Note: the PDK is modified. The flow below ran on ASAP7 with modified .lib files, in which the cells' delays, pin capacitances and power were randomly rescaled. The results are therefore not those of the original ASAP7. The other PDK files (.lef, .gds, wire RC) are unchanged.

## src/rtl/bus_initiator_pkg.sv

```systemverilog
// Shared definitions for the system-bus initiator: FSM states, bus geometry,
// and the decoded address map the initiator drives.
package bus_initiator_pkg;

    localparam int BUS_ADDR_W       = 16;
    localparam int BUS_READ_LATENCY = 2;

    typedef enum logic [2:0] {
        IDLE,
        W_WAIT,
        W_STROBE,
        R_ADDR,
        R_WAIT,
        R_HOLD
    } state_t;

    // Address map: each region is an 8 KiB window selected by A[15:13].
    localparam logic [15:0] REGION_MASK = 16'hE000;
    localparam logic [15:0] ROM_BASE    = 16'hE000;
    localparam logic [15:0] UART_BASE   = 16'hC000;
    localparam logic [15:0] RAM_BASE    = 16'h0000;

    // Value the responders put on DI for addresses nobody decodes.
    localparam logic [7:0] UNMAPPED_RD = 8'hA5;

    function automatic logic in_region(input logic [15:0] a, input logic [15:0] base);
        return (a & REGION_MASK) == base;
    endfunction

endpackage

```

## src/rtl/bus_initiator_if.sv

```systemverilog
// Command/stream side plus 6502-style bus side of the initiator.
// master = the initiator, slave = everything around it (host + responders).
interface bus_initiator_if #(
    parameter int ADDR_W = 16
);
    logic              cmd_valid;
    logic              cmd_ready;
    logic              cmd_write;
    logic [ADDR_W-1:0] cmd_addr;
    logic [7:0]        cmd_len;
    logic              wr_valid;
    logic              wr_ready;
    logic [7:0]        wr_data;
    logic              rd_valid;
    logic              rd_ready;
    logic [7:0]        rd_data;
    logic              busy;
    logic [ADDR_W-1:0] A;
    logic [7:0]        DO;
    logic [7:0]        DI;
    logic              R_W_n;

    modport master (
        input  cmd_valid, cmd_write, cmd_addr, cmd_len, wr_valid, wr_data, rd_ready, DI,
        output cmd_ready, wr_ready, rd_valid, rd_data, busy, A, DO, R_W_n
    );

    modport slave (
        output cmd_valid, cmd_write, cmd_addr, cmd_len, wr_valid, wr_data, rd_ready, DI,
        input  cmd_ready, wr_ready, rd_valid, rd_data, busy, A, DO, R_W_n
    );
endinterface

```

## src/rtl/bus_initiator.sv

```systemverilog
// Bus master that turns read/write burst commands into single-byte bus cycles.
// Every output is a register so the bus and the stream side never see glitches.
module bus_initiator
    import bus_initiator_pkg::*;
#(
    parameter int READ_LATENCY = BUS_READ_LATENCY,
    parameter int ADDR_W       = BUS_ADDR_W
) (
    input  logic            CLK,
    input  logic            RESET,
    bus_initiator_if.master bus
);

    localparam int LAT_W = (READ_LATENCY < 2) ? 1 : $clog2(READ_LATENCY + 1);

    state_t            state;
    logic [ADDR_W-1:0] addr;      // address of the byte currently being handled
    logic [8:0]        count;     // bytes left, 256 needs the ninth bit
    logic [LAT_W-1:0]  lat;       // edges left until DI is valid
    logic [ADDR_W-1:0] a_q;
    logic [7:0]        do_q;
    logic              rw_n_q;
    logic              rd_valid_q;
    logic [7:0]        rd_data_q;
    logic              wr_ready_q;
    logic              cmd_ready_q;
    logic              busy_q;

    assign bus.A         = a_q;
    assign bus.DO        = do_q;
    assign bus.R_W_n     = rw_n_q;
    assign bus.rd_valid  = rd_valid_q;
    assign bus.rd_data   = rd_data_q;
    assign bus.wr_ready  = wr_ready_q;
    assign bus.cmd_ready = cmd_ready_q;
    assign bus.busy      = busy_q;

    // Burst sequencer: state, counters and all registered outputs.
    always_ff @(posedge CLK) begin
        if (RESET) begin
            state       <= IDLE;
            addr        <= '0;
            count       <= '0;
            lat         <= '0;
            a_q         <= '0;
            do_q        <= '0;
            rw_n_q      <= 1'b1;
            rd_valid_q  <= 1'b0;
            rd_data_q   <= '0;
            wr_ready_q  <= 1'b0;
            cmd_ready_q <= 1'b1;
            busy_q      <= 1'b0;
        end else begin
            case (state)
                IDLE: begin
                    if (bus.cmd_valid && cmd_ready_q) begin
                        addr        <= bus.cmd_addr;
                        count       <= (bus.cmd_len == 8'd0) ? 9'd256 : {1'b0, bus.cmd_len};
                        cmd_ready_q <= 1'b0;
                        busy_q      <= 1'b1;
                        if (bus.cmd_write) begin
                            state      <= W_WAIT;
                            wr_ready_q <= 1'b1;
                        end else begin
                            state <= R_ADDR;
                        end
                    end
                end
                W_WAIT: begin
                    if (bus.wr_valid && wr_ready_q) begin
                        a_q        <= addr;
                        do_q       <= bus.wr_data;
                        rw_n_q     <= 1'b0;
                        wr_ready_q <= 1'b0;
                        state      <= W_STROBE;
                    end
                end
                W_STROBE: begin
                    // Strobe lasts exactly this one cycle.
                    rw_n_q <= 1'b1;
                    addr   <= addr + ADDR_W'(1);
                    count  <= count - 9'd1;
                    if (count == 9'd1) begin
                        state       <= IDLE;
                        busy_q      <= 1'b0;
                        cmd_ready_q <= 1'b1;
                    end else begin
                        state      <= W_WAIT;
                        wr_ready_q <= 1'b1;
                    end
                end
                R_ADDR: begin
                    a_q   <= addr;
                    lat   <= LAT_W'(READ_LATENCY);
                    state <= R_WAIT;
                end
                R_WAIT: begin
                    lat <= lat - LAT_W'(1);
                    if (lat == LAT_W'(1)) begin
                        rd_data_q  <= bus.DI;
                        rd_valid_q <= 1'b1;
                        state      <= R_HOLD;
                    end
                end
                R_HOLD: begin
                    if (bus.rd_ready) begin
                        rd_valid_q <= 1'b0;
                        addr       <= addr + ADDR_W'(1);
                        count      <= count - 9'd1;
                        if (count == 9'd1) begin
                            state       <= IDLE;
                            busy_q      <= 1'b0;
                            cmd_ready_q <= 1'b1;
                        end else begin
                            state <= R_ADDR;
                        end
                    end
                end
                default: state <= IDLE;
            endcase
        end
    end

endmodule

```

## src/flat_wrapper.sv

```systemverilog
// flat-port wrapper written by rule: the top's interface ports become plain ports
module bus_initiator_flat import bus_initiator_pkg::*;
#(
    parameter int READ_LATENCY = BUS_READ_LATENCY,
    parameter int ADDR_W       = BUS_ADDR_W
)
  (CLK, RESET, bus_cmd_valid, bus_cmd_write, bus_cmd_addr, bus_cmd_len, bus_wr_valid, bus_wr_data, bus_rd_ready, bus_DI, bus_cmd_ready, bus_wr_ready, bus_rd_valid, bus_rd_data, bus_busy, bus_A, bus_DO, bus_R_W_n);
  bus_initiator_if #(.ADDR_W(ADDR_W)) bus_i ();
  input  logic CLK;
  input  logic RESET;
  input wire logic [$bits(bus_i.cmd_valid)-1:0] bus_cmd_valid;
  input wire logic [$bits(bus_i.cmd_write)-1:0] bus_cmd_write;
  input wire logic [$bits(bus_i.cmd_addr)-1:0] bus_cmd_addr;
  input wire logic [$bits(bus_i.cmd_len)-1:0] bus_cmd_len;
  input wire logic [$bits(bus_i.wr_valid)-1:0] bus_wr_valid;
  input wire logic [$bits(bus_i.wr_data)-1:0] bus_wr_data;
  input wire logic [$bits(bus_i.rd_ready)-1:0] bus_rd_ready;
  input wire logic [$bits(bus_i.DI)-1:0] bus_DI;
  output wire logic [$bits(bus_i.cmd_ready)-1:0] bus_cmd_ready;
  output wire logic [$bits(bus_i.wr_ready)-1:0] bus_wr_ready;
  output wire logic [$bits(bus_i.rd_valid)-1:0] bus_rd_valid;
  output wire logic [$bits(bus_i.rd_data)-1:0] bus_rd_data;
  output wire logic [$bits(bus_i.busy)-1:0] bus_busy;
  output wire logic [$bits(bus_i.A)-1:0] bus_A;
  output wire logic [$bits(bus_i.DO)-1:0] bus_DO;
  output wire logic [$bits(bus_i.R_W_n)-1:0] bus_R_W_n;
  assign bus_i.cmd_valid = bus_cmd_valid;
  assign bus_i.cmd_write = bus_cmd_write;
  assign bus_i.cmd_addr = bus_cmd_addr;
  assign bus_i.cmd_len = bus_cmd_len;
  assign bus_i.wr_valid = bus_wr_valid;
  assign bus_i.wr_data = bus_wr_data;
  assign bus_i.rd_ready = bus_rd_ready;
  assign bus_i.DI = bus_DI;
  assign bus_cmd_ready = bus_i.cmd_ready;
  assign bus_wr_ready = bus_i.wr_ready;
  assign bus_rd_valid = bus_i.rd_valid;
  assign bus_rd_data = bus_i.rd_data;
  assign bus_busy = bus_i.busy;
  assign bus_A = bus_i.A;
  assign bus_DO = bus_i.DO;
  assign bus_R_W_n = bus_i.R_W_n;
  bus_initiator #(.READ_LATENCY(READ_LATENCY), .ADDR_W(ADDR_W)) u_core (.CLK(CLK), .RESET(RESET), .bus(bus_i));
endmodule
```

## config.mk

```make
export PLATFORM = asap7
export DESIGN_NAME = bus_initiator_flat
export DESIGN_NICKNAME = d
export VERILOG_FILES = /design/src/rtl/bus_initiator_pkg.sv /design/src/rtl/bus_initiator_if.sv /design/src/rtl/bus_initiator.sv /design/src/flat_wrapper.sv
export SDC_FILE = /design/constraint.sdc
export NUM_CORES = 1
export LEC_CHECK = 0
export ABC_CLOCK_PERIOD_IN_PS = 640
export BUFFER_PORTS_ARGS = -buffer_cell BUFx2_ASAP7_75t_R
export CAP_MARGIN = 30
export CORE_ASPECT_RATIO = 1.4
export CORE_UTILIZATION = 32
export CORNER = TC
export CTS_BUF_LIST = BUFx16f_ASAP7_75t_R
export DETAILED_ROUTE_END_ITERATION = 8
export PLACE_DENSITY_LB_ADDON = 0.1
export SETUP_SLACK_MARGIN = 20.0
export SYNTH_ARGS = -nofsm -noshare
export SYNTH_HDL_FRONTEND = slang
export SYNTH_SLANG_ARGS = --single-unit
export TC_NLDM_LIB_FILES = /design/modified/asap7sc7p5t_AO_RVT_TT_nldm_211120.lib /design/modified/asap7sc7p5t_INVBUF_RVT_TT_nldm_220122.lib /design/modified/asap7sc7p5t_OA_RVT_TT_nldm_211120.lib /design/modified/asap7sc7p5t_SIMPLE_RVT_TT_nldm_211120.lib /design/modified/asap7sc7p5t_SEQ_RVT_TT_nldm_220123.lib
export TNS_END_PERCENT = 20
```

## constraint.sdc

```tcl
# times in ps, capacitances in fF
create_clock -name CLK -period 640 [get_ports CLK]
set_input_delay 128 -clock CLK [delete_from_list [all_inputs] [get_ports CLK]]
set_output_delay 128 -clock CLK [all_outputs]
set_load 5 [all_outputs]
```

## asap7_excerpts/config.mk

```make
# Excerpt of asap7/config.mk
# The design's config.mk overrides what is set with ?=.
export DONT_USE_CELLS          = *x1p*_ASAP7* *xp*_ASAP7*
export DONT_USE_CELLS          += SDF* ICG*
export MIN_ROUTING_LAYER       ?= M2
export MIN_CLK_ROUTING_LAYER   ?= M4
export MAX_ROUTING_LAYER       ?= M7
```

## asap7_excerpts/tech.lef

```lef
# Excerpt of asap7/lef/asap7_tech_1x_201209.lef
LAYER M1
  TYPE ROUTING ;
  DIRECTION VERTICAL ;
  PITCH 0.036 ;
  WIDTH 0.018 ;
END M1
LAYER M2
  TYPE ROUTING ;
  DIRECTION HORIZONTAL ;
  WIDTH 0.018 ;
  PITCH 0.045 0.036 ;
END M2
LAYER M3
  TYPE ROUTING ;
  DIRECTION VERTICAL ;
  PITCH 0.036 ;
  WIDTH 0.018 ;
END M3
LAYER M4
  TYPE ROUTING ;
  DIRECTION HORIZONTAL ;
  PITCH 0.048 ;
  WIDTH 0.024 ;
END M4
LAYER M5
  TYPE ROUTING ;
  DIRECTION VERTICAL ;
  PITCH 0.048 ;
  WIDTH 0.024 ;
END M5
LAYER M6
  TYPE ROUTING ;
  DIRECTION HORIZONTAL ;
  PITCH 0.064 ;
  WIDTH 0.032 ;
END M6
LAYER M7
  TYPE ROUTING ;
  DIRECTION VERTICAL ;
  PITCH 0.064 ;
  WIDTH 0.032 ;
  TYPE ROUTING ;
  DIRECTION VERTICAL ;
END M7
# Excerpt of asap7/lef/asap7sc7p5t_28_R_1x_220121a.lef
SITE asap7sc7p5t
  CLASS CORE ;
  SIZE 0.054 BY 0.270 ;
END asap7sc7p5t
```

## asap7_excerpts/setRC.tcl

```tcl
# Excerpt of asap7/setRC.tcl
# kohm/um and fF/um, for estimates until the routed wires are extracted.
set_layer_rc -layer M2 -resistance 4.62311E-02 -capacitance 1.84542E-01
set_layer_rc -layer M3 -resistance 3.63251E-02 -capacitance 1.53955E-01
set_layer_rc -layer M4 -resistance 2.03083E-02 -capacitance 1.89434E-01
set_layer_rc -layer M5 -resistance 1.93005E-02 -capacitance 1.71593E-01
set_layer_rc -layer M6 -resistance 1.18619E-02 -capacitance 1.76146E-01
set_layer_rc -layer M7 -resistance 1.25311E-02 -capacitance 1.47030E-01
set_wire_rc -signal -resistance 3.23151E-02 -capacitance 1.73323E-01
set_wire_rc -clock -resistance 5.13971E-02 -capacitance 1.44549E-01
```

## asap7_excerpts/modified/cells.lib

```liberty
/* Modified .lib (not the original ASAP7 values) */
/* Excerpt of the modified library that the flow read. Cells: for some kinds of gate, the type with
   the most total area after synthesis of the first run. Some cells of the worst setup path after
   layout of the first run are included. Delay tables are given for some arcs of that path, cut to
   the rows and columns near its slews and loads. Of an arc's conditions, only those that set its
   delay on the path are kept. The other tables are samples, cut to their first index points. Units
   and nominal conditions, the same in each file, are given once. Everything else is left out. */
/* /design/modified/asap7sc7p5t_AO_RVT_TT_nldm_211120.lib (modified) */
library (asap7sc7p5t_AO_RVT_TT_nldm_211120) {
  delay_model : table_lookup;
  capacitive_load_unit (1,ff);
  leakage_power_unit : "1pW";
  time_unit : "1ps";
  voltage_unit : "1V";
  nom_voltage : 0.7;
  lu_table_template (delay_template_7x7_x1) {
    variable_1 : input_net_transition;
    variable_2 : total_output_net_capacitance;
  }
  cell (AO21x1_ASAP7_75t_R) {
    area : 0.08748;
    leakage_power () {
      value : 78.8665;
    }
    pin (Y) {
      direction : output;
      function : "(A1 * A2) + (B)";
      max_capacitance : 46.08;
    }
    pin (A1) {
      direction : input;
      capacitance : 0.500422;
    }
    pin (A2) {
      direction : input;
      capacitance : 0.513018;
    }
    pin (B) {
      direction : input;
      capacitance : 0.513663;
    }
  }
  cell (AO32x1_ASAP7_75t_R) {
    area : 0.11664;
    pin (Y) {
      direction : output;
      function : "(A1 * A2 * A3) + (B1 * B2)";
      max_capacitance : 46.08;
      timing () {
        related_pin : "B1";
        timing_sense : positive_unate;
        timing_type : combinational;
        when : "(A1 * A2 * !A3 * B2)";
        cell_rise (delay_template_7x7_x1) {
          index_1 ("40, 80, 160");
          index_2 ("23.04, 46.08");
          values ( \
            "99.3568, 171.944", \
            "106.048, 178.615", \
            "115.232, 187.826" \
          );
        }
      }
      timing () {
        related_pin : "B2";
        timing_sense : positive_unate;
        timing_type : combinational;
        when : "(A1 * A2 * !A3 * B1)";
        cell_rise (delay_template_7x7_x1) {
          index_1 ("10, 20");
          index_2 ("0.72, 1.44");
          values ( \
            "19.0551, 22.2174", \
            "20.86, 24.0184" \
          );
        }
      }
    }
    pin (A1) {
      direction : input;
      capacitance : 0.452159;
    }
    pin (A2) {
      direction : input;
      capacitance : 0.375185;
    }
    pin (A3) {
      direction : input;
      capacitance : 0.418794;
    }
    pin (B1) {
      direction : input;
      capacitance : 0.398746;
    }
    pin (B2) {
      direction : input;
      capacitance : 0.36102;
    }
  }
}
/* /design/modified/asap7sc7p5t_INVBUF_RVT_TT_nldm_220122.lib (modified) */
library (asap7sc7p5t_INVBUF_RVT_TT_nldm_211120) {
  lu_table_template (delay_template_7x7_x1) {
    variable_1 : input_net_transition;
    variable_2 : total_output_net_capacitance;
  }
  power_lut_template (power_template_7x7_x1) {
    variable_1 : input_transition_time;
    variable_2 : total_output_net_capacitance;
  }
  cell (BUFx2_ASAP7_75t_R) {
    area : 0.0729;
    leakage_power () {
      value : 103.684;
    }
    pin (Y) {
      direction : output;
      function : "A";
      max_capacitance : 92.16;
      timing () {
        related_pin : "A";
        timing_sense : positive_unate;
        timing_type : combinational;
        cell_rise (delay_template_7x7_x1) {
          index_1 ("5, 10, 20");
          index_2 ("1.44, 2.88");
          values ( \
            "15.2538, 18.2403", \
            "16.855, 19.7787", \
            "19.7649, 22.7083" \
          );
        }
      }
      internal_power () {
        related_pin : "A";
        rise_power (power_template_7x7_x1) {
          index_1 ("5, 10, 20");
          index_2 ("1.44, 2.88, 5.76");
          values ( \
            "0.227669, 0.238556, 0.248388", \
            "0.222894, 0.232877, 0.244011", \
            "0.212955, 0.219328, 0.226477" \
          );
        }
      }
    }
    pin (A) {
      direction : input;
      capacitance : 0.464823;
    }
  }
  cell (INVx1_ASAP7_75t_R) {
    area : 0.04374;
    leakage_power () {
      value : 39.9039;
    }
    pin (Y) {
      direction : output;
      function : "!A";
      max_capacitance : 46.08;
    }
    pin (A) {
      direction : input;
      capacitance : 0.644725;
    }
  }
  cell (INVx2_ASAP7_75t_R) {
    area : 0.05832;
    pin (Y) {
      direction : output;
      function : "!A";
      max_capacitance : 92.16;
      timing () {
        related_pin : "A";
        timing_sense : negative_unate;
        timing_type : combinational;
        cell_rise (delay_template_7x7_x1) {
          index_1 ("20, 40, 80");
          index_2 ("2.88, 5.76");
          values ( \
            "12.7445, 17.8712", \
            "17.2718, 23.9176", \
            "23.4286, 32.7663" \
          );
        }
      }
    }
    pin (A) {
      direction : input;
      capacitance : 1.24052;
    }
  }
}
/* /design/modified/asap7sc7p5t_OA_RVT_TT_nldm_211120.lib (modified) */
library (asap7sc7p5t_OA_RVT_TT_nldm_211120) {
  lu_table_template (delay_template_7x7_x1) {
    variable_1 : input_net_transition;
    variable_2 : total_output_net_capacitance;
  }
  power_lut_template (power_template_7x7_x1) {
    variable_1 : input_transition_time;
    variable_2 : total_output_net_capacitance;
  }
  cell (OA211x2_ASAP7_75t_R) {
    area : 0.11664;
    leakage_power () {
      value : 109.328;
    }
    pin (Y) {
      direction : output;
      function : "(A1 * B * C) + (A2 * B * C)";
      max_capacitance : 92.16;
      timing () {
        related_pin : "A1";
        timing_sense : positive_unate;
        timing_type : combinational;
        cell_rise (delay_template_7x7_x1) {
          index_1 ("5, 10");
          index_2 ("1.44, 2.88");
          values ( \
            "17.7135, 20.5325", \
            "18.6622, 21.4847" \
          );
        }
      }
      internal_power () {
        related_pin : "C";
        when : "(!A1 * A2 * B)";
        rise_power (power_template_7x7_x1) {
          index_1 ("5, 10");
          index_2 ("1.44, 2.88");
          values ( \
            "0.204345, 0.211057", \
            "0.202205, 0.209068" \
          );
        }
      }
    }
    pin (A1) {
      direction : input;
      capacitance : 0.463687;
    }
    pin (A2) {
      direction : input;
      capacitance : 0.491063;
    }
    pin (B) {
      direction : input;
      capacitance : 0.374121;
    }
    pin (C) {
      direction : input;
      capacitance : 0.384231;
    }
  }
}
/* /design/modified/asap7sc7p5t_SIMPLE_RVT_TT_nldm_211120.lib (modified) */
library (asap7sc7p5t_SIMPLE_RVT_TT_nldm_211120) {
  lu_table_template (delay_template_7x7_x1) {
    variable_1 : input_net_transition;
    variable_2 : total_output_net_capacitance;
  }
  cell (AND2x2_ASAP7_75t_R) {
    area : 0.08748;
    pin (Y) {
      direction : output;
      function : "(A * B)";
      max_capacitance : 92.16;
      timing () {
        related_pin : "B";
        timing_sense : positive_unate;
        timing_type : combinational;
        cell_rise (delay_template_7x7_x1) {
          index_1 ("160, 320");
          index_2 ("1.44, 2.88");
          values ( \
            "43.89, 47.7219", \
            "54.4167, 58.7827" \
          );
        }
      }
    }
    pin (A) {
      direction : input;
      capacitance : 0.391494;
    }
    pin (B) {
      direction : input;
      capacitance : 0.426321;
    }
  }
  cell (AND3x1_ASAP7_75t_R) {
    area : 0.08748;
    leakage_power () {
      value : 78.5928;
    }
    pin (Y) {
      direction : output;
      function : "(A * B * C)";
      max_capacitance : 46.08;
      timing () {
        related_pin : "A";
        timing_sense : positive_unate;
        timing_type : combinational;
        cell_rise (delay_template_7x7_x1) {
          index_1 ("20, 40, 80");
          index_2 ("5.76, 11.52, 23.04");
          values ( \
            "47.0975, 69.5284, 114.063", \
            "52.0832, 74.4773, 119.025", \
            "58.8314, 81.5214, 126.104" \
          );
        }
      }
    }
    pin (A) {
      direction : input;
      capacitance : 0.477702;
    }
    pin (B) {
      direction : input;
      capacitance : 0.447942;
    }
    pin (C) {
      direction : input;
      capacitance : 0.447355;
    }
  }
  cell (NAND2x1_ASAP7_75t_R) {
    area : 0.08748;
    leakage_power () {
      value : 61.1278;
    }
    pin (Y) {
      direction : output;
      function : "(!A) + (!B)";
      max_capacitance : 46.08;
      timing () {
        related_pin : "A";
        timing_sense : negative_unate;
        timing_type : combinational;
        cell_rise (delay_template_7x7_x1) {
          index_1 ("5, 10, 20");
          index_2 ("0.72, 1.44, 2.88");
          values ( \
            "9.13185, 11.7403, 16.8281", \
            "10.6414, 13.3355, 18.4063", \
            "13.8606, 16.504, 21.6375" \
          );
        }
      }
    }
    pin (A) {
      direction : input;
      capacitance : 0.732735;
    }
    pin (B) {
      direction : input;
      capacitance : 0.732845;
    }
  }
  cell (NOR2x1_ASAP7_75t_R) {
    area : 0.08748;
    leakage_power () {
      value : 116.529;
    }
    pin (Y) {
      direction : output;
      function : "(!A * !B)";
      max_capacitance : 46.08;
      timing () {
        related_pin : "A";
        timing_sense : negative_unate;
        timing_type : combinational;
        cell_rise (delay_template_7x7_x1) {
          index_1 ("5, 10");
          index_2 ("0.72, 1.44");
          values ( \
            "8.83134, 11.501", \
            "10.2621, 12.9529" \
          );
        }
      }
    }
    pin (A) {
      direction : input;
      capacitance : 1.08147;
    }
    pin (B) {
      direction : input;
      capacitance : 1.09855;
    }
  }
  cell (OR3x1_ASAP7_75t_R) {
    area : 0.08748;
    leakage_power () {
      value : 130.398;
    }
    pin (Y) {
      direction : output;
      function : "(A) + (B) + (C)";
      max_capacitance : 46.08;
      timing () {
        related_pin : "A";
        timing_sense : positive_unate;
        timing_type : combinational;
        cell_rise (delay_template_7x7_x1) {
          index_1 ("5, 10");
          index_2 ("0.72, 1.44, 2.88");
          values ( \
            "9.31329, 11.4555, 15.5265", \
            "10.4863, 12.6244, 16.7019" \
          );
        }
      }
    }
    pin (A) {
      direction : input;
      capacitance : 0.485037;
    }
    pin (B) {
      direction : input;
      capacitance : 0.453511;
    }
    pin (C) {
      direction : input;
      capacitance : 0.453745;
    }
  }
}
/* /design/modified/asap7sc7p5t_SEQ_RVT_TT_nldm_220123.lib (modified) */
library (asap7sc7p5t_SEQ_RVT_TT_nldm_220123) {
  lu_table_template (delay_template_7x7) {
    variable_1 : input_net_transition;
    variable_2 : total_output_net_capacitance;
  }
  power_lut_template (passive_power_template_7x1) {
    variable_1 : input_transition_time;
  }
  cell (DFFHQNx1_ASAP7_75t_R) {
    area : 0.2916;
    leakage_power () {
      value : 312.442;
    }
    pin (QN) {
      direction : output;
      function : "IQN";
      max_capacitance : 46.08;
      timing () {
        related_pin : "CLK";
        timing_sense : non_unate;
        timing_type : rising_edge;
        cell_fall (delay_template_7x7) {
          index_1 ("5, 10");
          index_2 ("5.76, 11.52");
          values ( \
            "62.0929, 80.0424", \
            "63.6055, 81.5506" \
          );
        }
      }
    }
    pin (CLK) {
      direction : input;
      capacitance : 0.408273;
      internal_power () {
        when : "(!D * !QN)";
        fall_power (passive_power_template_7x1) {
          index_1 ("5, 10");
          values ( \
            "0.619744, 0.616037" \
          );
        }
      }
    }
    pin (D) {
      direction : input;
      capacitance : 0.480587;
    }
    ff (IQN,IQNN) {
      clocked_on : "CLK";
      next_state : "!D";
    }
  }
}
```

The following results are with the modified .lib, not the original.
# Use of the excerpt's cells after synthesis of the first run
[synth_cells_by_type] cell_type="DFFHQNx1" n=67 total_area_um2=19.537
[synth_cells_by_type] cell_type="OA211x2" n=48 total_area_um2=5.599
[synth_cells_by_type] cell_type="BUFx2" n=70 total_area_um2=5.103
[synth_cells_by_type] cell_type="NAND2x1" n=35 total_area_um2=3.062
[synth_cells_by_type] cell_type="INVx1" n=61 total_area_um2=2.668
[synth_cells_by_type] cell_type="AO21x1" n=28 total_area_um2=2.449
[synth_cells_by_type] cell_type="AO32x1" n=14 total_area_um2=1.633
[synth_cells_by_type] cell_type="AND3x1" n=14 total_area_um2=1.225
[synth_cells_by_type] cell_type="OR3x1" n=13 total_area_um2=1.137
[synth_cells_by_type] cell_type="NOR2x1" n=7 total_area_um2=0.612
[synth_cells_by_type] cell_type="AND2x2" n=6 total_area_um2=0.525
[synth_cells_by_type] cell_type="INVx2" n=3 total_area_um2=0.175
[synth_cells_by_type] cell_type="other types (20)" n=108 total_area_um2=12.918
[synth_cells_by_type] cell_type="total" n=474 total_area_um2=56.643

# Worst setup path after layout of the first run, arc by arc
# With extracted wires. A load is pins plus wire; the timer also models wire resistance, so a delay can differ from the table's value at that load.
[layout_path_start] path_kind="register to register" launch_clk_at_ps=40.4
[layout_path_arcs] cell_type="DFFHQNx1" pins="CLK -> QN" edges="rise -> fall" input_wire_delay_ps=0.0 input_slew_ps=9.4 fanout=14 output_load_fF=9.98 cell_delay_ps=76.0
[layout_path_arcs] cell_type="INVx2" pins="A -> Y" edges="fall -> rise" input_wire_delay_ps=0.4 input_slew_ps=73.8 fanout=6 output_load_fF=4.33 cell_delay_ps=26.8
[layout_path_arcs] cell_type="AND3x1" pins="A -> Y" edges="rise -> rise" input_wire_delay_ps=0.3 input_slew_ps=33.0 fanout=18 output_load_fF=14.46 cell_delay_ps=82.2
[layout_path_arcs] cell_type="AO32x1" pins="B1 -> Y" edges="rise -> rise" input_wire_delay_ps=1.1 input_slew_ps=136.0 fanout=26 output_load_fF=24.30 cell_delay_ps=112.8
[layout_path_arcs] cell_type="AND2x2" pins="B -> Y" edges="rise -> rise" input_wire_delay_ps=6.4 input_slew_ps=186.4 fanout=4 output_load_fF=1.99 cell_delay_ps=47.1
[layout_path_arcs] cell_type="AO32x1" pins="B2 -> Y" edges="rise -> rise" input_wire_delay_ps=0.2 input_slew_ps=18.4 fanout=1 output_load_fF=0.59 cell_delay_ps=20.0
[layout_path_end] arrival_time_ps=413.8 required_time_ps=667.2 setup_slack_ps=253.4

The following results are with the modified .lib, not the original.
==> summary.txt, run 1 <==
Synthesis
  – XOR/XNOR Fraction of Synth Area: 0
  – Compound-Gate Fraction of Synth Area: 0.328
  – Syn Inst Count: 474
  – Yosys cell types: 32
  – Mapped cell area: 56.6 um2
  – Top FF cell, synth: DFFHQNx1
  – Count leader, synth: BUFx2
  – Async SR Flop Fraction: 0
  – Yosys top cell area share: 0.345
  – Largest family of logic cells by synthesized area: compound AO/OA/AOI/OAI gates
  – Yosys reg bits: 67
  – Top cells by area, synth: DFFHQNx1 (34%), OA211x2 (9.9%), BUFx2 (9.0%)
  – Top cells by count, synth: BUFx2 (70), DFFHQNx1 (67), INVx1 (61)
  – Adder-Cell Fraction of Synth Area: 0
  – Syn Area/Cell: 0.120 um2
  – Synth warnings: 1
  – Seq/Total Area, Yosys: 0.345
  – Post-synth top area cell: DFFHQNx1
  – Simple logic cell fraction of the synthesized area: 0.169
  – Syn nets: 520

Clocking
  – Skew-Pair Late Insertion Delay: 40 ps
  – Post-CTS Resized: 0
  – Num CTS Buffers: 9
  – Clock tree buffer depth: 2
  – TritonCTS clock tree: done
  – CTS sink count: 67
  – Postcts setup bufs: 0
  – CTS root buf: BUFx16f
  – Hold-fix buffer count after cts: 0
  – H-tree depth: 3
  – Clock transition at the registers of the reported paths: 9 ps

Floorplanning
  – Core Box Area: 175 um2
  – Chip Width: 13.2 um
  – Die Y: 17.7 um
  – # rows: 58
  – Die Area: 235 um2
  – Starting Density: 0.324
  – Io pins: 83

GRT
  – GRT busiest layer: M2
  – M3 usage: 0.132
  – Global-route usage over all layers: 0.0661
  – Total gr overflow: 0
  – Pin count of the biggest net entering global routing: 31
  – Vias in the first global route: 3863
  – M2 global-route usage: 0.144
  – First-pass GRT wire length: 1990 um
  – GR Util M4: 0.0200

Setup path
  – CP Max Fanout: 26
  – Critical path required time: 667 ps
  – Crit path buf inv count: 1
  – Crit-path most repeated cell: AO32x1
  – Critical Path Start Type: flop
  – Crit. End Element: flop
  – RR Startpoint: u_core.state[0]
  – CP Class: reg -> reg
  – R2R Setup Slk: 253 ps
  – Worst path top cell family by delay: compound AO/OA/AOI/OAI gates
  – Crit path launch: u_core.state[0]
  – Slowest cell on crit path: AO32x1
  – Largest stage delay, worst path: 113 ps
  – Arrival time worst endpoint: 414 ps
  – Critical Path, Cell by Cell: INVx2 > AND3x1 > AO32x1 > AND2x2 > AO32x1

Pwr
  – VDD IR max: 4350 uV
  – Final Power: 0.000798 W
  – Switching Share: 0.301
  – Sequential Power Share: 0.310
  – Int Pwr: 0.000558 W
  – Net switching power: 0.000240 W
  – Clock Power Share: 0.285
  – P per Cell Area: 12500 nW/um2
  – Logic pwr share: 0.405
  – LEAKAGE: 53.8 nW

Timing
  – Slew @ Worst Pin: 187 ps
  – Hold WS: 51.7 ps
  – RSZ-0062 raised after global routing: no
  – Skew final: 3.25 ps
  – Max Freq: 2590 MHz
  – Setup TNS: 0 ps
  – Fin crit period: 387 ps
  – Rel. slew slack: 0.416
  – Pins Over Slew Limit: 0
  – Final hold viol count: 0
  – Setup Viol. Count Final: 0
  – Final period utilization: 0.604

Min path
  – Min-delay src: u_core.count[8]
  – Worst min path class: reg -> reg

Detailed routing
  – Routed length per instance: 2.12 um
  – Via count: 4167
  – Drt pass-1 iters: 4
  – Drc violations: 0
  – Post-route ant nets: 0
  – WL final: 1290 um
  – Detailed-route vias per instance: 6.83
  – Starting DRT DRC Count: 120

Layout
  – Inserted Diodes: 0
  – Area Overhead vs Synth: 13.1%
  – Nets@finish: 535
  – Non-Filler Instances: 610
  – Fill cells: 903
  – Final Instance Area: 64.0 um2
  – Share of cells above drive strength 1: 0.407

Place
  – Cell count after placement: 594
  – Routability cong.: 0.534
  – Placed Area: 59.9 um2
  – # port buffers: 82
  – DPL Wire Length: 920 um

Job
  – Max_cap viols: 0

Status
  – Status: complete, no violations
per-layer routing:
metal	wire length, um	up-vias
M2	531	2252
M3	624	233
M7	0	-
M1	-	1637
M6	0	0
M4	88	45
M5	47	0
worst reg2reg max path: cells and delay by family (launching register included):
kind,cells,stage delay [ps]
flops,1,76
simple gates,2,136
buf+inv,1,27
compound gates,2,134
layout make-up:
class                   instances  area, um2  area share
flip-flops and latches         67       19.5       0.305
inverters                      64       2.84      0.0444
clock inverters                 4      0.262     0.00410
repair buffers                 83       6.07      0.0947
clock buffers                  12       3.85      0.0601
multi-input cells             264       28.1       0.439
well taps                     116       3.38      0.0528
power groups by stage:
stage	logic [W]	clock network, W	registers (W)
after detailed placement	0.000323	0	0.000250
final	0.000323	0.000227	0.000247
after global routing	0.000337	0.000233	0.000250
after CTS	0.000325	0.000229	0.000247
after global placement	0.000322	0	0.000250
after floorplan	0.000329	0	0.000238
sequential cells by signal, indices dropped and copies added, names as in the netlist:
register,cells
u_core.bus.DO,8
u_core.bus.rd_valid,1
u_core.addr,16
u_core.bus.A,16
u_core.bus.cmd_ready,1
u_core.bus.rd_data,8
u_core.lat,2
u_core.state,3
u_core.bus.busy,1
u_core.count,9
u_core.bus.R_W_n,1
u_core.bus.wr_ready,1
per-stage QoR:
stage          worst slack [ps]  utilization
2_1_floorplan               373            -
3_3_place_gp                261        0.342
3_5_place_dp                256        0.342
4_1_cts                     257        0.366
5_1_grt                     242        0.366
6_report                    253        0.366
layout by cell type, fill, tap and decap left out, drive strengths merged:
| master | instances |
|---|---|
| INV | 68 |
| OR5 | 2 |
| AOI221 | 1 |
| OR3 | 13 |
| DFFHQN | 67 |
| NAND2 | 35 |
| OA21 | 32 |
| AND3 | 14 |
| AO221 | 5 |
| NOR2 | 7 |
| AND5 | 2 |
| AO32 | 14 |
| AND2 | 6 |
| AO22 | 1 |
| AND4 | 3 |
| OR2 | 10 |
| OA22 | 1 |
| OR4 | 5 |
| BUF | 95 |
| OAI22 | 3 |
| AO33 | 1 |
| AOI22 | 3 |
| AOI211 | 4 |
| AOI21 | 12 |
| OA211 | 48 |
| NOR3 | 3 |
| AO21 | 28 |
| OAI21 | 11 |
cell families (layout without fill, tap and decap cells):
| logic type | count (synthesis) | after routing |
|---|---|---|
| compound gates | 164 | 164 |
| buf+inv | 143 | 163 |
| simple gates | 100 | 100 |
| flops | 67 | 67 |
worst paths after layout:
| path | end | cells past startpoint |
|---|---|---|
| worst max-delay path | u_core.count[7] | 5 |
| worst min-delay path | u_core.count[8] | 2 |
| worst max register to register | u_core.count[7] | 5 |
| worst min register to register | u_core.count[8] | 2 |
(Power assumes the default switching activity.)
==> run 2, diff against run 1 <==
- ABC_AREA: not set -> 1
- ABC_CLOCK_PERIOD_IN_PS: 640 -> 330
- clock period: 640 -> 330 ps (I/O delays scaled with it)
The following results are with the modified .lib, not the original.
==> summary.txt, run 2 <==
GRT
  – Pin count of the biggest net entering global routing: 45
  – Global-route usage over all layers: 0.0626
  – First-pass GRT wire length: 1920 um
  – Total gr overflow: 0
  – Vias in the first global route: 4061

Floorplanning
  – Io pins: 83
  – Chip Width: 13.4 um
  – Die Y: 17.9 um
  – # rows: 58
  – Starting Density: 0.327
  – Die Area: 240 um2
  – Core Box Area: 178 um2

Place
  – Cell count after placement: 656
  – DPL Wire Length: 911 um
  – Routability cong.: 0.513
  – Placed Area: 64.2 um2
  – Post-Place Setup Slack: 50.6 ps
  – # port buffers: 82

Timing
  – Slew @ Worst Pin: 104 ps
  – Final period utilization: 0.842
  – Setup ws final: 52.3 ps
  – Pins Over Slew Limit: 0
  – Rel. slew slack: 0.676
  – Final hold viol count: 0
  – Setup Viol. Count Final: 0
  – Max Freq: 3600 MHz
  – Skew final: 3.50 ps
  – Fin crit period: 278 ps
  – Setup TNS: 0 ps
  – RSZ-0062 raised after global routing: no

Clocking
  – CTS root buf: BUFx16f
  – Num CTS Buffers: 9
  – Skew-Pair Late Insertion Delay: 41 ps
  – Hold-fix buffer count after cts: 0
  – TritonCTS clock tree: done
  – CTS sink count: 67
  – Post-CTS Resized: 0
  – Clock tree buffer depth: 2
  – Clock transition at the registers of the reported paths: 10 ps
  – Postcts setup bufs: 0
  – H-tree depth: 3

Layout
  – Commonest cells after routing, fill and taps aside: BUFx2 (82), INVx1 (79), DFFHQNx1 (67)
  – Non-Filler Instances: 672
  – Commonest non-fill, non-tap cell in the layout: BUFx2
  – Inserted Diodes: 0
  – Area Overhead vs Synth: 17.4%
  – Nets@finish: 597
  – Share of cells above drive strength 1: 0.358
  – Final Instance Area: 68.1 um2

Setup path
  – Largest stage delay, worst path: 58 ps
  – CP Max Fanout: 11
  – CP Class: reg -> reg
  – Critical path required time: 357 ps
  – Slowest cell on crit path: DFFHQNx1
  – Worst path top cell family by delay: simple AND/OR/NAND/NOR gates
  – Arrival time worst endpoint: 304 ps
  – Critical Path, Cell by Cell: INVx2 > OR3x1 > OAI21x1 > NOR2x2 > BUFx3 > AO21x1 > AOI21x1
  – Critical Path Start Type: flop
  – Crit. End Element: flop
  – Crit path buf inv count: 2

Pwr
  – VDD IR max: 5200 uV
  – LEAKAGE: 56.6 nW
  – P per Cell Area: 23100 nW/um2

Synthesis
  – Yosys cell types: 28
  – Mapped cell area: 58.0 um2
  – Yosys reg bits: 67
  – Top FF cell, synth: DFFHQNx1
  – Syn nets: 547
  – Yosys top cell area share: 0.337
  – Synth warnings: 1
  – Seq/Total Area, Yosys: 0.337
  – Post-synth top area cell: DFFHQNx1
  – Syn Area/Cell: 0.116 um2
  – Top cells by area, synth: DFFHQNx1 (34%), NAND2x1 (9.8%), OA21x2 (7.0%)
  – Syn Inst Count: 501
  – Top cells by count, synth: INVx1 (78), DFFHQNx1 (67), NAND2x1 (65)
  – Async SR Flop Fraction: 0
  – Count leader, synth: INVx1

Detailed routing
  – Top Layer Used: M5
  – Wl on M2: 476 um
  – Routed length per instance: 1.75 um
  – WL M4: 70 um
  – M3 wire len: 581 um
  – Starting DRT DRC Count: 70
  – Drt pass-1 iters: 2
  – Drc violations: 0
  – Via count: 4136
  – WL final: 1180 um
  – Post-route ant nets: 0
  – Detailed-route vias per instance: 6.15

Status
  – Status: complete, no violations

Min path
  – Worst min path class: in -> reg

Job
  – Max_cap viols: 0
-- run 2: cell types whose count changed in the layout (fill, tap and decap cells not counted), sizes merged, moves of 11 or more --
cell / change
AO32: -14
INV: +22
OAI21: +20
AOI21: +12
NAND2: +31
OA211: -22
AND3: -11
-- run 2: power by group --
group	internal, W	switching, W	leakage (nW)
clock network	0.000309	0.000103	4.54
logic	0.000352	0.000338	31.9
registers	0.000398	0.0000690	20.2
-- run 2: worst reg2reg max path, stage delays in order, from the launching register on --
cell      delay [ps]
DFFHQNx1          58
INVx2             17
OR3x1             36
OAI21x1           41
NOR2x2            45
BUFx3             38
AO21x1            21
AOI21x1            9
-- run 2: through the flow --
step	utilization	hold slack [ps]	power (W)
after floorplan	-	49.2	0.00111
after global placement	0.362	52.2	0.00117
after detailed placement	0.362	52.2	0.00117
after CTS	0.383	40.6	0.00158
after global routing	0.383	40.5	0.00163
final	0.383	42.4	0.00157
-- run 2: cells by family (layout without fill, tap and decap cells) --
group,after synthesis,after routing,share of synthesized area
buf+inv,136,191,0.133
compound gates,160,160,0.304
flops,67,67,0.337
xor+xnor,6,6,0.0166
simple gates,132,132,0.210
-- run 2: worst paths after layout --
kind         slack, ps                start  cells after the start               endpoint
min reg2reg         52  u_core.bus.wr_ready                      1    u_core.bus.wr_ready
max reg2reg         52      u_core.state[0]                      7        u_core.bus.busy
min                 42            bus_DI[0]                      2  u_core.bus.rd_data[0]
max                 52      u_core.state[0]                      7        u_core.bus.busy
-- run 2: final cells by class --
class,count,area (um2)
clock buffers,11,3.53
clock inverters,5,0.335
fillers,955,109
inverters,85,3.82
multi-input cells,298,30.7
flip-flops and latches,67,19.5
well taps,116,3.38
repair buffers,90,6.74
-- run 2: metal layers --
| metal | global-route usage | up-vias |
|---|---|---|
| M1 | - | 1712 |
| M2 | 0.132 | 2214 |
| M3 | 0.128 | 152 |
| M4 | 0.0210 | 58 |
| M5 | 0.0243 | 0 |
| M6 | 0 | 0 |
| M7 | 0 | - |
==> run 3, diff against run 2 <==
- ABC_AREA: 1 -> 0
- ABC_CLOCK_PERIOD_IN_PS: 330 -> 270
- clock period: 330 -> 270 ps (I/O delays scaled with it)
The following results are with the modified .lib, not the original.
==> summary.txt, run 3 (synthesis results as in run 1) <==
Status
  – Status: complete, no violations

Timing
  – Slew @ Worst Pin: 110 ps
  – Max Freq: 4120 MHz
  – Fin crit period: 243 ps
  – Setup Viol. Count Final: 0
  – Skew final: 3.10 ps
  – RSZ-0062 raised after global routing: no
  – Rel. slew slack: 0.655
  – Final hold viol count: 0
  – Setup TNS: 0 ps
  – Pins Over Slew Limit: 0
  – Final period utilization: 0.899

Setup path
  – R2R Setup Slk: 27 ps
  – Worst reg2reg path depth: 6
  – Arrival time worst endpoint: 271 ps
  – FF-to-FF End: u_core.addr[0]
  – CP Class: reg -> reg
  – RR Startpoint: u_core.state[2]
  – Critical Path Start Type: flop
  – CP Max Fanout: 10
  – Critical path required time: 299 ps
  – Crit path launch: u_core.state[2]
  – Crit. End Element: flop

GRT
  – First-pass GRT wire length: 2020 um
  – Pin count of the biggest net entering global routing: 32
  – Total gr overflow: 0
  – Global-route usage over all layers: 0.0667
  – Vias in the first global route: 3935

Layout
  – Share of cells above drive strength 1: 0.427
  – Commonest non-fill, non-tap cell in the layout: BUFx2
  – Commonest cells after routing, fill and taps aside: BUFx2 (82), DFFHQNx1 (67), INVx1 (62)
  – Area Overhead vs Synth: 14.4%
  – Final Util: 0.370
  – Inserted Diodes: 0
  – Nets@finish: 549
  – Fill cells: 896

Clocking
  – Hold-fix buffer count after cts: 0
  – Clock transition at the registers of the reported paths: 9 ps
  – Num CTS Buffers: 9
  – Skew-Pair Late Insertion Delay: 41 ps
  – CTS root buf: BUFx16f
  – TritonCTS clock tree: done
  – H-tree depth: 3
  – CTS sink count: 67
  – Postcts setup bufs: 0
  – Clock tree buffer depth: 2

Place
  – Routability cong.: 0.540
  – DPL Wire Length: 943 um
  – # port buffers: 82

Floorplanning
  – Chip Width: 13.2 um
  – Die Y: 17.7 um
  – Io pins: 83
  – Die Area: 235 um2
  – # rows: 58
  – Starting Density: 0.324
  – Core Box Area: 175 um2

Min path
  – Min-Delay Path Depth: 3
  – Min-delay src: bus_cmd_addr[7]
  – Worst min path class: in -> reg
  – Hold endpoint: u_core.addr[7]

Detailed routing
  – WL final: 1280 um
  – Detailed-route vias per instance: 6.70
  – Via count: 4179
  – Drt pass-1 iters: 3
  – Post-route ant nets: 0
  – Starting DRT DRC Count: 164
  – Routed length per instance: 2.05 um
  – Drc violations: 0

Job
  – Max_cap viols: 0

Pwr
  – P per Cell Area: 28500 nW/um2
  – LEAKAGE: 54.8 nW
  – VDD IR max: 9570 uV
[run 3: worst max-delay path by stage]
stage          slack (ps)              end  depth (start not counted)
2_1_floorplan          43  u_core.count[6]                          8
3_3_place_gp           21   u_core.addr[0]                          6
3_5_place_dp           17   u_core.addr[0]                          6
4_1_cts                27  u_core.addr[13]                          6
5_1_grt                21   u_core.addr[0]                          6
6_report               27   u_core.addr[0]                          6
[run 3: routing by layer]
layer  up-vias  track usage  routed length (um)
M1        1665            -                   -
M2        2229        0.151                 533
M3         240        0.130                 594
M4          45       0.0205                 100
M5           0       0.0253                  48
M6           0            0                   0
M7           -            0                   0
[run 3: metrics by stage]
stage          cell area [um2]  hold slack, ps  total power [W]  std cells  worst slack (ps)
2_1_floorplan             56.6            47.1          0.00134        474              42.9
3_3_place_gp              61.3            49.3          0.00140        608              20.7
3_5_place_dp              61.3            50.3          0.00140        608              16.7
4_1_cts                   64.7            33.6          0.00186        624              26.6
5_1_grt                   64.8            34.7          0.00190        624              20.5
6_report                  64.8            35.5          0.00185        624              27.3
[run 3: repair_timing]
action	CTS	global route
endpoints found under the hold margin	0	0
setup endpoints to repair	3	1
gates resized for setup	1	1
cloned	0	0
[run 3: worst max-delay path: stages (launching register included)]
cell and delay, ps:
DFFHQNx1 61, INVx2 12, AND3x1 46, AO32x2 50
BUFx3 29, OA21x2 15, OA211x2 16
[run 3: where the power goes]
group          switching [W]  internal, W  total (W)
logic               0.000363     0.000454   0.000817
clock network       0.000133     0.000322   0.000456
registers          0.0000789     0.000495   0.000574
[run 3: layout make-up]
class / instances / area (um2) / area share
multi-input combinational: 264 / 28.2 / 0.435
clock buffer: 9 / 2.89 / 0.0445
timing repair buffer: 97 / 7.41 / 0.114
clock inverter: 7 / 0.569 / 0.00877
inverter: 64 / 2.84 / 0.0439
sequential: 67 / 19.5 / 0.301
tap: 116 / 3.38 / 0.0522
